## config.mk

```make
export PLATFORM = asap7
export DESIGN_NAME = gcd_dispatch_flat
export DESIGN_NICKNAME = d
export VERILOG_FILES = /design/src/rtl/gcd_pkg.sv /design/src/rtl/gcd_dispatch_if.sv /design/src/rtl/gcd_fifo.sv /design/src/rtl/gcd_dispatch.sv /design/src/flat_wrapper.sv
export SDC_FILE = /design/constraint.sdc
export NUM_CORES = 1
export LEC_CHECK = 0
export ABC_AREA = 1
export BUFFER_PORTS_ARGS = -buffer_cell BUFx2_ASAP7_75t_R
export CORE_AREA = 1 1 18.3 18.5
export CORNER = WC
export CTS_CLUSTER_DIAMETER = 8
export DETAILED_ROUTE_END_ITERATION = 10
export DIE_AREA = 0 0 19.3 19.5
export PLACE_DENSITY_LB_ADDON = 0.15
export SLEW_MARGIN = 20
export SYNTH_ARGS = -nofsm -noshare
export SYNTH_HDL_FRONTEND = slang
export SYNTH_SLANG_ARGS = --single-unit
```

## constraint.sdc

```tcl
# times in ps, capacitances in fF
create_clock -name clk -period 575 [get_ports clk]
set_clock_uncertainty 20 [all_clocks]
set_input_delay 28.75 -clock clk [delete_from_list [all_inputs] [get_ports clk]]
set_output_delay 28.75 -clock clk [all_outputs]
set_load 10 [all_outputs]
```

## src/rtl/gcd_pkg.sv

```systemverilog
// gcd_pkg: definitions shared by the GCD dispatcher slice.
//   WIDTH_DEF   - default operand/result width
//   DEPTH_DEF   - default operand FIFO depth (power of two, >= 2)
//   TIMEOUT_DEF - default number of cycles to wait for the engine
//   state_t     - dispatcher FSM state encoding
package gcd_pkg;

  localparam int WIDTH_DEF   = 16;
  localparam int DEPTH_DEF   = 4;
  localparam int TIMEOUT_DEF = 4096;

  typedef logic [1:0] state_t;

  localparam state_t S_IDLE  = 2'd0;  // waiting for a queued pair
  localparam state_t S_ISSUE = 2'd1;  // start pulse to the engine
  localparam state_t S_WAIT  = 2'd2;  // waiting for engine done / timeout
  localparam state_t S_HOLD  = 2'd3;  // result presented to the consumer

endpackage

```

## src/rtl/gcd_dispatch_if.sv

```systemverilog
// gcd_dispatch_if: all handshake signals of the GCD dispatcher.
//   in_valid/in_a/in_b/in_ready      - operand pair stream into the FIFO
//   gcd_start/gcd_a/gcd_b            - request to the GCD engine
//   gcd_answer/gcd_done              - response from the GCD engine
//   out_valid/out_answer/out_ready   - result stream to the consumer
//   timeout_err                      - sticky engine timeout flag
// Modports: slave = the dispatcher, master = its environment
// (producer, consumer and engine together).
interface gcd_dispatch_if
  import gcd_pkg::*;
#(
  parameter int WIDTH = WIDTH_DEF
) ();

  logic             in_valid;
  logic [WIDTH-1:0] in_a;
  logic [WIDTH-1:0] in_b;
  logic             in_ready;

  logic             gcd_start;
  logic [WIDTH-1:0] gcd_a;
  logic [WIDTH-1:0] gcd_b;
  logic [WIDTH-1:0] gcd_answer;
  logic             gcd_done;

  logic             out_valid;
  logic [WIDTH-1:0] out_answer;
  logic             out_ready;

  logic             timeout_err;

  modport slave (
    input  in_valid, in_a, in_b, gcd_answer, gcd_done, out_ready,
    output in_ready, gcd_start, gcd_a, gcd_b, out_valid, out_answer, timeout_err
  );

  modport master (
    output in_valid, in_a, in_b, gcd_answer, gcd_done, out_ready,
    input  in_ready, gcd_start, gcd_a, gcd_b, out_valid, out_answer, timeout_err
  );

endinterface

```

## src/rtl/gcd_fifo.sv

```systemverilog
// gcd_fifo: synchronous FIFO holding operand pairs for the dispatcher.
//   clk, reset - clock, synchronous active-high reset (empties the FIFO)
//   push       - write data_in when not full
//   pop        - drop the head entry when not empty
//   data_in    - entry to write
//   data_out   - current head entry (valid when !empty)
//   full/empty - occupancy flags
// Pointers carry one extra wrap bit: equal pointers mean empty, pointers
// differing only in the wrap bit mean full.
module gcd_fifo #(
  parameter int WIDTH = 32,
  parameter int DEPTH = 4
) (
  input  logic             clk,
  input  logic             reset,
  input  logic             push,
  input  logic             pop,
  input  logic [WIDTH-1:0] data_in,
  output logic [WIDTH-1:0] data_out,
  output logic             full,
  output logic             empty
);

  localparam int AW = $clog2(DEPTH);

  logic [AW:0]      wr_ptr;
  logic [AW:0]      rd_ptr;
  logic [WIDTH-1:0] mem [DEPTH];
  logic             do_push;
  logic             do_pop;

  assign empty    = (wr_ptr == rd_ptr);
  assign full     = (wr_ptr[AW] != rd_ptr[AW]) && (wr_ptr[AW-1:0] == rd_ptr[AW-1:0]);
  assign do_push  = push && !full;
  assign do_pop   = pop && !empty;
  assign data_out = mem[rd_ptr[AW-1:0]];

  // NOTE: sequential state is always assigned with <= so every register
  // samples the pre-edge values of the others, independent of block order.
  always_ff @(posedge clk) begin
    if (reset) begin
      wr_ptr <= '0;
      rd_ptr <= '0;
    end else begin
      if (do_push) wr_ptr <= wr_ptr + 1'b1;
      if (do_pop)  rd_ptr <= rd_ptr + 1'b1;
    end
  end

  // NOTE: storage is deliberately not reset; entries are only ever read
  // between a push and its pop, so the pointers alone define validity.
  always_ff @(posedge clk) begin
    if (do_push) mem[wr_ptr[AW-1:0]] <= data_in;
  end

endmodule

```

## src/rtl/gcd_dispatch.sv

```systemverilog
// gcd_dispatch: queues operand pairs and feeds them one at a time to an
// external GCD engine, returning results in arrival order.
//   clk   - single clock, all logic on posedge
//   reset - synchronous active-high reset
//   bus   - gcd_dispatch_if.slave: input pair stream, engine request and
//           response, result stream and sticky timeout_err
// Pairs with a zero operand bypass the engine (result is the other operand).
// The engine gets TIMEOUT cycles to raise done; a timeout yields result 0
// and sets timeout_err until the next reset.
module gcd_dispatch
  import gcd_pkg::*;
#(
  parameter int WIDTH   = WIDTH_DEF,
  parameter int DEPTH   = DEPTH_DEF,
  parameter int TIMEOUT = TIMEOUT_DEF
) (
  input  logic         clk,
  input  logic         reset,
  gcd_dispatch_if.slave bus
);

  localparam int            CW      = $clog2(TIMEOUT + 1);
  localparam logic [CW-1:0] TO_LAST = CW'(TIMEOUT - 1);

  state_t           state;
  logic [CW-1:0]    wait_cnt;
  logic             fifo_full;
  logic             fifo_empty;
  logic             pop;
  logic [2*WIDTH-1:0] head;
  logic [WIDTH-1:0] head_a;
  logic [WIDTH-1:0] head_b;

  assign {head_a, head_b} = head;
  assign pop              = (state == S_IDLE) && !fifo_empty;

  assign bus.in_ready  = !fifo_full;
  assign bus.gcd_start = (state == S_ISSUE);
  assign bus.out_valid = (state == S_HOLD);

  gcd_fifo #(
    .WIDTH (2*WIDTH),
    .DEPTH (DEPTH)
  ) u_fifo (
    .clk      (clk),
    .reset    (reset),
    .push     (bus.in_valid),
    .pop      (pop),
    .data_in  ({bus.in_a, bus.in_b}),
    .data_out (head),
    .full     (fifo_full),
    .empty    (fifo_empty)
  );

  always_ff @(posedge clk) begin
    if (reset) begin
      state           <= S_IDLE;
      wait_cnt        <= '0;
      bus.gcd_a       <= '0;
      bus.gcd_b       <= '0;
      bus.out_answer  <= '0;
      bus.timeout_err <= 1'b0;
    end else begin
      case (state)
        S_IDLE: begin
          if (!fifo_empty) begin
            bus.gcd_a <= head_a;
            bus.gcd_b <= head_b;
            if (head_a != '0 && head_b != '0) begin
              state <= S_ISSUE;
            end else begin
              // a==0 -> b, b==0 -> a; both zero falls out as b == 0
              bus.out_answer <= (head_a == '0) ? head_b : head_a;
              state          <= S_HOLD;
            end
          end
        end
        S_ISSUE: begin
          wait_cnt <= '0;
          state    <= S_WAIT;
        end
        S_WAIT: begin
          // wait_cnt == 0 is the first WAIT cycle: done may still be the
          // previous operation's level, so it is not trusted yet.
          if (wait_cnt != '0 && bus.gcd_done) begin
            bus.out_answer <= bus.gcd_answer;
            state          <= S_HOLD;
          end else if (wait_cnt == TO_LAST) begin
            bus.timeout_err <= 1'b1;
            bus.out_answer  <= '0;
            state           <= S_HOLD;
          end else begin
            wait_cnt <= wait_cnt + 1'b1;
          end
        end
        S_HOLD: begin
          if (bus.out_ready) state <= S_IDLE;
        end
        default: state <= S_IDLE;
      endcase
    end
  end

endmodule

```

## src/flat_wrapper.sv

```systemverilog
// flat-port wrapper written by rule: the top's interface ports become plain ports
module gcd_dispatch_flat import gcd_pkg::*;
#(
  parameter int WIDTH   = WIDTH_DEF,
  parameter int DEPTH   = DEPTH_DEF,
  parameter int TIMEOUT = TIMEOUT_DEF
)
  (clk, reset, bus_in_valid, bus_in_a, bus_in_b, bus_gcd_answer, bus_gcd_done, bus_out_ready, bus_in_ready, bus_gcd_start, bus_gcd_a, bus_gcd_b, bus_out_valid, bus_out_answer, bus_timeout_err);
  gcd_dispatch_if #(.WIDTH(WIDTH)) bus_i ();
  input  logic clk;
  input  logic reset;
  input wire logic [$bits(bus_i.in_valid)-1:0] bus_in_valid;
  input wire logic [$bits(bus_i.in_a)-1:0] bus_in_a;
  input wire logic [$bits(bus_i.in_b)-1:0] bus_in_b;
  input wire logic [$bits(bus_i.gcd_answer)-1:0] bus_gcd_answer;
  input wire logic [$bits(bus_i.gcd_done)-1:0] bus_gcd_done;
  input wire logic [$bits(bus_i.out_ready)-1:0] bus_out_ready;
  output wire logic [$bits(bus_i.in_ready)-1:0] bus_in_ready;
  output wire logic [$bits(bus_i.gcd_start)-1:0] bus_gcd_start;
  output wire logic [$bits(bus_i.gcd_a)-1:0] bus_gcd_a;
  output wire logic [$bits(bus_i.gcd_b)-1:0] bus_gcd_b;
  output wire logic [$bits(bus_i.out_valid)-1:0] bus_out_valid;
  output wire logic [$bits(bus_i.out_answer)-1:0] bus_out_answer;
  output wire logic [$bits(bus_i.timeout_err)-1:0] bus_timeout_err;
  assign bus_i.in_valid = bus_in_valid;
  assign bus_i.in_a = bus_in_a;
  assign bus_i.in_b = bus_in_b;
  assign bus_i.gcd_answer = bus_gcd_answer;
  assign bus_i.gcd_done = bus_gcd_done;
  assign bus_i.out_ready = bus_out_ready;
  assign bus_in_ready = bus_i.in_ready;
  assign bus_gcd_start = bus_i.gcd_start;
  assign bus_gcd_a = bus_i.gcd_a;
  assign bus_gcd_b = bus_i.gcd_b;
  assign bus_out_valid = bus_i.out_valid;
  assign bus_out_answer = bus_i.out_answer;
  assign bus_timeout_err = bus_i.timeout_err;
  gcd_dispatch #(.WIDTH(WIDTH), .DEPTH(DEPTH), .TIMEOUT(TIMEOUT)) u_core (.clk(clk), .reset(reset), .bus(bus_i));
endmodule
```

==> results.cfg, run 1 <==
[cts]
cts_buffer_depth = 2
cts_buffers = 17
clk_latency_ps = 132
ctsRootBufferMaster = BUFx4
path_clk_slew_ps = 28
htreeDepth = 4
cts_tree = built
clock_sinks = 200

[global_routing]
first_global_vias = 9939
grtUsageTotal = 0.100
grt_max_degree = 51
grt-ovfl-total = 0
grt_pass1_wl_um = 4850

[drt]
wirelength_um = 3000
post_drt_wl_per_cell_um = 1.81
via_per_inst = 6.35
first_pass_iters = 4
drcViolationCount = 0
vias = 10500
dr.first_iter.drc_count = 212
final_antenna_net_count = 0

[synth]
synthTopCellsByCount = NOR2x1, DFFHQNx1, AO21x1
synth-seq-cells = 200
synth_cells = 1166
synthArstFlopShare = 0
yosysTopAreaCellShare = 0.397
yosysMostFrequentCell = NOR2x1
yosys.area.top_type = DFFHQNx1
synth-seq-area-share = 0.397
synth-main-ff-cell = DFFHQNx1
avgSynthCellArea_um2 = 0.126
synth_fp_nets = 1219
synth_warnings = 1
synth_area_um2 = 147
synthDistinctLibCells = 28
synth_area_leaders = DFFHQNx1, NOR2x1, AO21x1, OAI21x1, OA21x2

[job]
max_cap_violations = 0

[timing]
fmax_mhz = 1720
rsz0062_at_grt = yes
hold_viol = 0
setup_ws_ps = -6.72
finalCritPeriodShare = 1.01
setup_viol = 16
slew_viol_final = 0
fin_crit_ps = 582
slew_headroom = 0.243
tightest_slew_ps = 242

[cells_and_area]
nets = 1570
drive_gt1_frac = 0.376
fill_cells = 1660
antenna_cells = 0
fin_cells = 1658
finish.utilization = 0.614
syn_to_final_growth_pct = 24.4

[floorplanning]
die_w_um = 19.3
ioPinCount = 105
die_h_um = 19.5
core.rowCount = 64
coreArea_um2 = 298
die_area_um2 = 376
start_util = 0.494

[worst_setup_path]
cp-end-kind = flip-flop
critPathMaxFanout = 8
crit_top_cell = NOR2x1
path_class = reg -> reg
reg2reg_to = u_core.bus.out_answer[12]
cp.required_ps = 660
critPathMaxStageDelay_ps = 96
slowest_stage = DFFHQNx3
worstPathArrival_ps = 666
path_cells = BUFx6f -> INVx6 -> BUFx12f -> BUFx12f -> NOR2x1 -> NOR2x1 -> NOR2x1 -> NOR2x1 -> NAND2x1 -> NOR2x1 -> NAND2x2 -> INVx2 -> OAI21x1 -> BUFx6f -> NOR2x2 -> NOR2x2
r2r_slack_ps = -7
critPathLaunchType = flip-flop
cp-endpoint = u_core.bus.out_answer[12]
reg2reg_depth = 16

[placed_design]
dp_slack_ps = -11.8
dp_hpwl_um = 2040
place.gp.congestion = 0.544
port_buffers = 104
dp.cells = 1399

[outcome]
violations = setup timing
outcome = finished with violations

[power]
p_per_area_mw_per_mm2 = 9750
vdd_drop_max_mv = 2.94
p_total_w = 0.00178
p_leak_nw = 2250

[hold_path]
hp-class = in -> reg
hold_depth = 6
-- cell usage in the layout (no fill, tap or decap), types with 10 or more instances in the layout --
master,n
OA21x2,90
AOI21x1,52
BUFx2,364
NAND2x1,22
AO21x1,137
NOR2x1,306
INVx1,112
AND2x2,10
OAI21x1,86
NOR2x2,27
BUFx10,20
AND3x1,14
NAND3x1,16
BUFx6f,16
DFFHQNx1,198
-- how the worst min path moves through the flow --
stage                       from                       end  slack (ps)
CTS                        reset       u_core.wait_cnt[12]          12
finish              bus_gcd_done        u_core.wait_cnt[0]          15
floorplan            bus_in_b[0]   u_core.u_fifo.mem[0][0]          21
global placement     bus_in_a[3]  u_core.u_fifo.mem[0][19]          54
global route        bus_gcd_done        u_core.wait_cnt[0]          10
detailed placement   bus_in_a[5]  u_core.u_fifo.mem[3][21]          54
-- where the power goes --
group	internal [W]	total (W)	leakage [nW]	switching, W
sequential	0.000504	0.000576	591	0.0000714
clock	0.000144	0.000268	115	0.000124
combinational	0.000402	0.000939	1540	0.000536
-- per-layer routing --
layer	vias up	GRT usage	routed length [um]
M7	-	0	0
M6	0	0	0
M5	0	0.0262	69
M4	69	0.0220	187
M3	360	0.197	1450
M2	5660	0.243	1300
M1	4434	-	-
-- logic make-up after synthesis --
family | count (synthesis) | share of synthesized area
AND/OR/NAND/NOR | 407 | 0.260
buffers and inverters | 189 | 0.0839
AO/OA/AOI/OAI | 367 | 0.256
flip-flops | 200 | 0.397
XOR/XNOR | 3 | 0.00327
-- state kept, by name, summed over array words and instances, names as in the netlist, named ones only --
name	count
u_core.bus.gcd_a	16
u_core.bus.gcd_b	16
u_core.bus.out_answer	16
u_core.bus.timeout_err	1
u_core.state	2
u_core.u_fifo.mem	128
u_core.u_fifo.rd_ptr	3
u_core.u_fifo.wr_ptr	3
u_core.wait_cnt	13
-- cell type report --
| type | count | area, um2 | area share |
|---|---|---|---|
| Clock buffer | 24 | 4.83 | 0.0264 |
| Clock inverter | 8 | 1.08 | 0.00590 |
| Inverter | 117 | 5.29 | 0.0290 |
| Multi-Input combinational cell | 777 | 76.7 | 0.420 |
| Sequential cell | 200 | 58.4 | 0.319 |
| Tap cell | 128 | 3.73 | 0.0204 |
| Timing Repair Buffer | 404 | 32.8 | 0.179 |
-- critical path, delay by kind of cell, from the launching register on --
| kind | cells | cell delay (ps) |
|---|---|---|
| AOI/OAI and AO/OA | 1 | 43 |
| DFF | 1 | 96 |
| and+or+nand+nor | 9 | 201 |
| buffers and inverters | 6 | 187 |
-- per-stage QoR --
step / instance area [um2] / hold slack (ps) / setup TNS, ps
final: 183 / 14.7 / -71.0
after global routing: 183 / 9.69 / -384
after CTS: 182 / 11.7 / -11.5
after detailed placement: 158 / 54.4 / -175
after global placement: 158 / 54.1 / -77.8
after floorplan: 147 / 21.5 / 0
-- what timing repair did --
| action | in CTS | in global routing |
|---|---|---|
| cloned | 5 | 0 |
| hold endpoints to repair | 166 | 0 |
| resized for setup | 28 | 9 |
| endpoints found under the setup margin | 16 | 18 |
| hold buffers | 206 | 0 |
| setup buffers | 12 | 4 |
| pin swaps | 22 | 9 |
(Power assumes the default switching activity.)
==> inputs of run 2 (changes only) <==
--- a/config.mk
+++ b/config.mk
@@ -13,6 +13,7 @@
 export DETAILED_ROUTE_END_ITERATION = 10
 export DIE_AREA = 0 0 19.3 19.5
 export PLACE_DENSITY_LB_ADDON = 0.15
+export SKIP_CTS_REPAIR_TIMING = 1
 export SLEW_MARGIN = 20
 export SYNTH_ARGS = -nofsm -noshare
 export SYNTH_HDL_FRONTEND = slang
==> results.cfg, run 2 (synthesized netlist as in run 1, its figures left out) <==
[timing]
tns_ps = -160
fin_crit_ps = 592
setup_viol = 10
hold_viol = 0
finalCritPeriodShare = 1.03
setup_ws_ps = -16.6
slew_viol_final = 0
slew_headroom = 0.219
tightest_slew_ps = 250
rsz0062_at_grt = yes
whs_ps = 13.0
fmax_mhz = 1690

[placed_design]
port_buffers = 104
dp_hpwl_um = 2040
place.gp.congestion = 0.544

[floorplanning]
ioPinCount = 105
start_util = 0.494
coreArea_um2 = 298
die_w_um = 19.3
die_area_um2 = 376
die_h_um = 19.5
core.rowCount = 64

[cts]
ctsRootBufferMaster = BUFx4
htreeDepth = 4
clock_sinks = 200
cts_buffers = 17
cts_tree = built
cts_buffer_depth = 2
clk_latency_ps = 131
path_clk_slew_ps = 28

[power]
power_switching_w = 0.000715
clkPwrFrac = 0.154
comb_power_share = 0.514
share_seq_of_total_power = 0.332
vdd_drop_max_mv = 3.37
p_int_w = 0.00102
p_per_area_mw_per_mm2 = 9710
p_leak_nw = 2170
swShare = 0.412

[job]
max_cap_violations = 0

[drt]
wl_m4_um = 177
m2_length_um = 1280
post_drt_wl_per_cell_um = 1.79
wirelength_um = 2900
via_per_inst = 6.30
drcViolationCount = 0
wl_m3_um = 1380
vias = 10200
first_pass_iters = 4
highest_layer = M5
final_antenna_net_count = 0
dr.first_iter.drc_count = 220

[worst_setup_path]
path_class = reg -> reg
reg2reg_depth = 15
cp.required_ps = 660
critPathMaxFanout = 10
cp-end-kind = flip-flop
r2r_slack_ps = -17
reg2reg_to = u_core.bus.out_answer[15]
worstPathArrival_ps = 677
critPathLaunchType = flip-flop

[cells_and_area]
nets = 1533
final_common_cell = BUFx2
largest_reg_flops = 128
syn_to_final_growth_pct = 21.6
drive_gt1_frac = 0.357
layout_common_cells = BUFx2, NOR2x1, DFFHQNx1
antenna_cells = 0
fill_cells = 1633

[global_routing]
grt_max_degree = 51
grt_pass1_wl_um = 4440
grt-ovfl-total = 0
first_global_vias = 8794
grtUsageTotal = 0.0922

[hold_path]
hp-class = in -> reg
min_from = reset
hold_depth = 6
whs_endpoint = u_core.state[1]

[outcome]
outcome = finished with violations
violations = setup timing
-- run 2: changes by cell type in the layout (fill, tap and decap cells not counted), moves of 2 or more --
cell     before  now
BUFx10       20   18
BUFx3         9    7
BUFx16f       3    1
NOR2x2       27   21
NOR2x1      306  312
BUFx4f        6    3
BUFx6f       16   12
BUFx2       364  338
-- run 2: cell type report --
cell class,instances,area (um2),area share
multi-input combinational,777,76.3,0.427
sequential,200,58.4,0.327
timing repair buffer,367,29.1,0.163
inverter,117,5.28,0.0295
clock buffer,24,4.83,0.0270
tap,128,3.73,0.0209
clock inverter,8,1.08,0.00604
-- run 2: metrics by stage --
step                 util  cells  cell area (um2)  worst slack [ps]  total power [W]
floorplan               -   1166              147              12.2          0.00131
global placement    0.530   1397              158             -5.70          0.00145
detailed placement  0.532   1399              158             -11.8          0.00145
CTS                 0.552   1431              164             -16.2          0.00171
global route        0.601   1621              179             -41.2          0.00180
finish              0.601   1621              179             -16.6          0.00174
-- run 2: power by group through the flow --
stage                     registers [W]  logic, W  clock network, W
after floorplan                0.000579  0.000729                 0
final                          0.000576  0.000892          0.000267
after detailed placement       0.000588  0.000861                 0
after CTS                      0.000576  0.000863          0.000271
after global routing           0.000582  0.000936          0.000282
after global placement         0.000588  0.000857                 0
-- run 2: worst max-delay path by stage --
stage,slack [ps],endpoint,start,cells after the start
2_1_floorplan,12,u_core.bus.out_answer[10],flip-flop,15
6_report,-17,u_core.bus.out_answer[15],flip-flop,15
3_3_place_gp,-6,u_core.bus.out_answer[11],flip-flop,13
4_1_cts,-16,u_core.bus.out_answer[4],flip-flop,13
5_1_grt,-41,u_core.bus.out_answer[7],flip-flop,13
3_5_place_dp,-12,u_core.bus.out_answer[8],flip-flop,13
-- run 2: per-layer routing --
| metal | vias to the layer above | GRT usage |
|---|---|---|
| M5 | 0 | 0.0249 |
| M3 | 350 | 0.172 |
| M1 | 4360 | - |
| M6 | 0 | 0 |
| M4 | 65 | 0.0210 |
| M7 | - | 0 |
| M2 | 5433 | 0.234 |
-- run 2: worst max-delay path, cell delays in order (launching register included) --
cell	delay, ps
DFFHQNx3	120
INVx5	29
BUFx12f	36
BUFx6f	34
NOR2x1	19
NOR2x1	20
NOR2x1	28
NOR2x1	25
NAND2x1	23
NOR2x1	26
NAND2x2	30
INVx2	17
OAI21x1	35
BUFx10	55
NOR2x2	24
NOR2x2	16
==> inputs of run 3 (changes only) <==
--- a/config.mk
+++ b/config.mk
@@ -7,11 +7,13 @@
 export LEC_CHECK = 0
 export ABC_AREA = 1
 export BUFFER_PORTS_ARGS = -buffer_cell BUFx2_ASAP7_75t_R
-export CORE_AREA = 1 1 18.3 18.5
+export CELL_PAD_IN_SITES_DETAIL_PLACEMENT = 1
+export CELL_PAD_IN_SITES_GLOBAL_PLACEMENT = 1
+export CORE_AREA = 1 1 19.6 19.8
 export CORNER = WC
 export CTS_CLUSTER_DIAMETER = 8
 export DETAILED_ROUTE_END_ITERATION = 10
-export DIE_AREA = 0 0 19.3 19.5
+export DIE_AREA = 0 0 20.6 20.8
 export PLACE_DENSITY_LB_ADDON = 0.15
 export SKIP_CTS_REPAIR_TIMING = 1
 export SLEW_MARGIN = 20
==> results.cfg, run 3 (synthesized netlist as in run 1, its figures left out) <==
[timing]
setup_ws_ps = -8.32
setup_viol = 16
tns_ps = -67.8
tightest_slew_ps = 178
fin_crit_ps = 583
hold_viol = 0
slew_headroom = 0.445
fmax_mhz = 1710
slew_viol_final = 0
finalCritPeriodShare = 1.01
rsz0062_at_grt = yes

[global_routing]
grt-ovfl-total = 0
use_m4 = 0.0186
grt_max_degree = 65
grtUsageTotal = 0.0869
grt_pass1_wl_um = 4770
use_m2 = 0.219
first_global_vias = 9070
grt_use_m3 = 0.166
grt.busiest_layer = M2

[power]
p_leak_nw = 2120
vdd_drop_max_mv = 2.85
p_total_w = 0.00170
p_per_area_mw_per_mm2 = 9640

[cts]
clock_sinks = 200
cts_buffers = 17
path_clk_slew_ps = 28
cts_tree = built
cts_buffer_depth = 2
ctsRootBufferMaster = BUFx4
htreeDepth = 4
clk_latency_ps = 129

[cells_and_area]
drive_gt1_frac = 0.353
syn_to_final_growth_pct = 20.3
antenna_cells = 0
largest_reg_flops = 128
layout_common_cells = BUFx2, NOR2x1, DFFHQNx1
final_common_cell = BUFx2
nets = 1526
fill_cells = 2479

[placed_design]
port_buffers = 104
dp_hpwl_um = 2250
place.gp.congestion = 0.551

[drt]
via_per_inst = 6.44
post_drt_wl_per_cell_um = 1.99
final_antenna_net_count = 0
drcViolationCount = 0
wirelength_um = 3220
dr.first_iter.drc_count = 142
vias = 10400
first_pass_iters = 2

[floorplanning]
die_h_um = 20.8
start_util = 0.426
ioPinCount = 105
die_area_um2 = 428
die_w_um = 20.6
core.rowCount = 69
coreArea_um2 = 345

[worst_setup_path]
r2r_slack_ps = -8
cp-end-kind = flip-flop
crit_top_cell = NOR2x1
cp.required_ps = 657
path_class = reg -> reg
critPathMaxStageDelay_ps = 135
worstPathArrival_ps = 666
critPathMaxFanout = 26
path_cells = BUFx10 -> OAI21x1 -> NOR2x1 -> NOR2x1 -> NOR2x1 -> NAND2x1 -> NOR2x1 -> NAND2x2 -> INVx2 -> OAI21x1 -> BUFx3 -> NOR2x2 -> NOR2x2
critPathLaunchType = flip-flop
slowest_stage = DFFHQNx3

[job]
max_cap_violations = 0

[hold_path]
hp-class = in -> reg

[outcome]
violations = setup timing
outcome = finished with violations
==> run 3: cell count changes in the layout (fill, tap and decap cells not counted), moves of 2 or more <==
cell / previous run / this run
INVx3: 1 / 5
INVx6: 3 / 1
BUFx6f: 12 / 15
BUFx12f: 4 / 0
INVx5: 5 / 1
BUFx2: 338 / 333
BUFx3: 7 / 9
==> run 3: power by group <==
group	internal (W)	total [W]	switching, W
sequential	0.000504	0.000579	0.0000744
clock	0.000130	0.000244	0.000114
combinational	0.000359	0.000881	0.000521
total	0.000992	0.00170	0.000709
==> run 3: layout make-up <==
cell class / count / area, um2 / share of cell area
inverters: 117 / 5.28 / 0.0298
flip-flops and latches: 200 / 58.4 / 0.330
well taps: 138 / 4.02 / 0.0228
clock buffers: 25 / 4.58 / 0.0259
repair buffers: 360 / 27.8 / 0.157
multi-input cells: 777 / 76.3 / 0.432
clock inverters: 5 / 0.408 / 0.00231
==> run 3: path summary, 6_finish.rpt <==
kind / start / end / cells past startpoint
worst max-delay path: flip-flop / u_core.bus.out_answer[8] / 13
worst min-delay path: bus_gcd_done / u_core.bus.timeout_err / 6
worst max register to register: flip-flop / u_core.bus.out_answer[8] / 13
worst min register to register: u_core.wait_cnt[12] / u_core.wait_cnt[12] / 1
==> run 3: through the flow <==
step | std cells | hold WS [ps] | utilization | instance area, um2 | worst slack [ps]
6_report | 1622 | 7.55 | 0.512 | 177 | -8.32
5_1_grt | 1622 | 2.36 | 0.512 | 177 | -25.1
3_3_place_gp | 1409 | 54.0 | 0.459 | 158 | 2.25
4_1_cts | 1439 | -87.8 | 0.473 | 163 | -7.29
3_5_place_dp | 1409 | 54.3 | 0.459 | 158 | -2.95
2_1_floorplan | 1166 | 21.5 | - | 147 | 12.2
==> run 3: critical path: cells and delay by family, from the launching register on <==
| family | cells | cell delay (ps) |
|---|---|---|
| simple gates | 8 | 192 |
| flops | 1 | 135 |
| buf+inv | 3 | 133 |
| compound gates | 2 | 57 |
==> run 3: routing by layer <==
layer,wire [um],part of all wire,vias up
M6,0,0,0
M4,128,0.040,65
M7,0,0,-
M2,1490,0.46,5745
M1,-,-,4344
M5,65,0.020,0
M3,1540,0.48,286
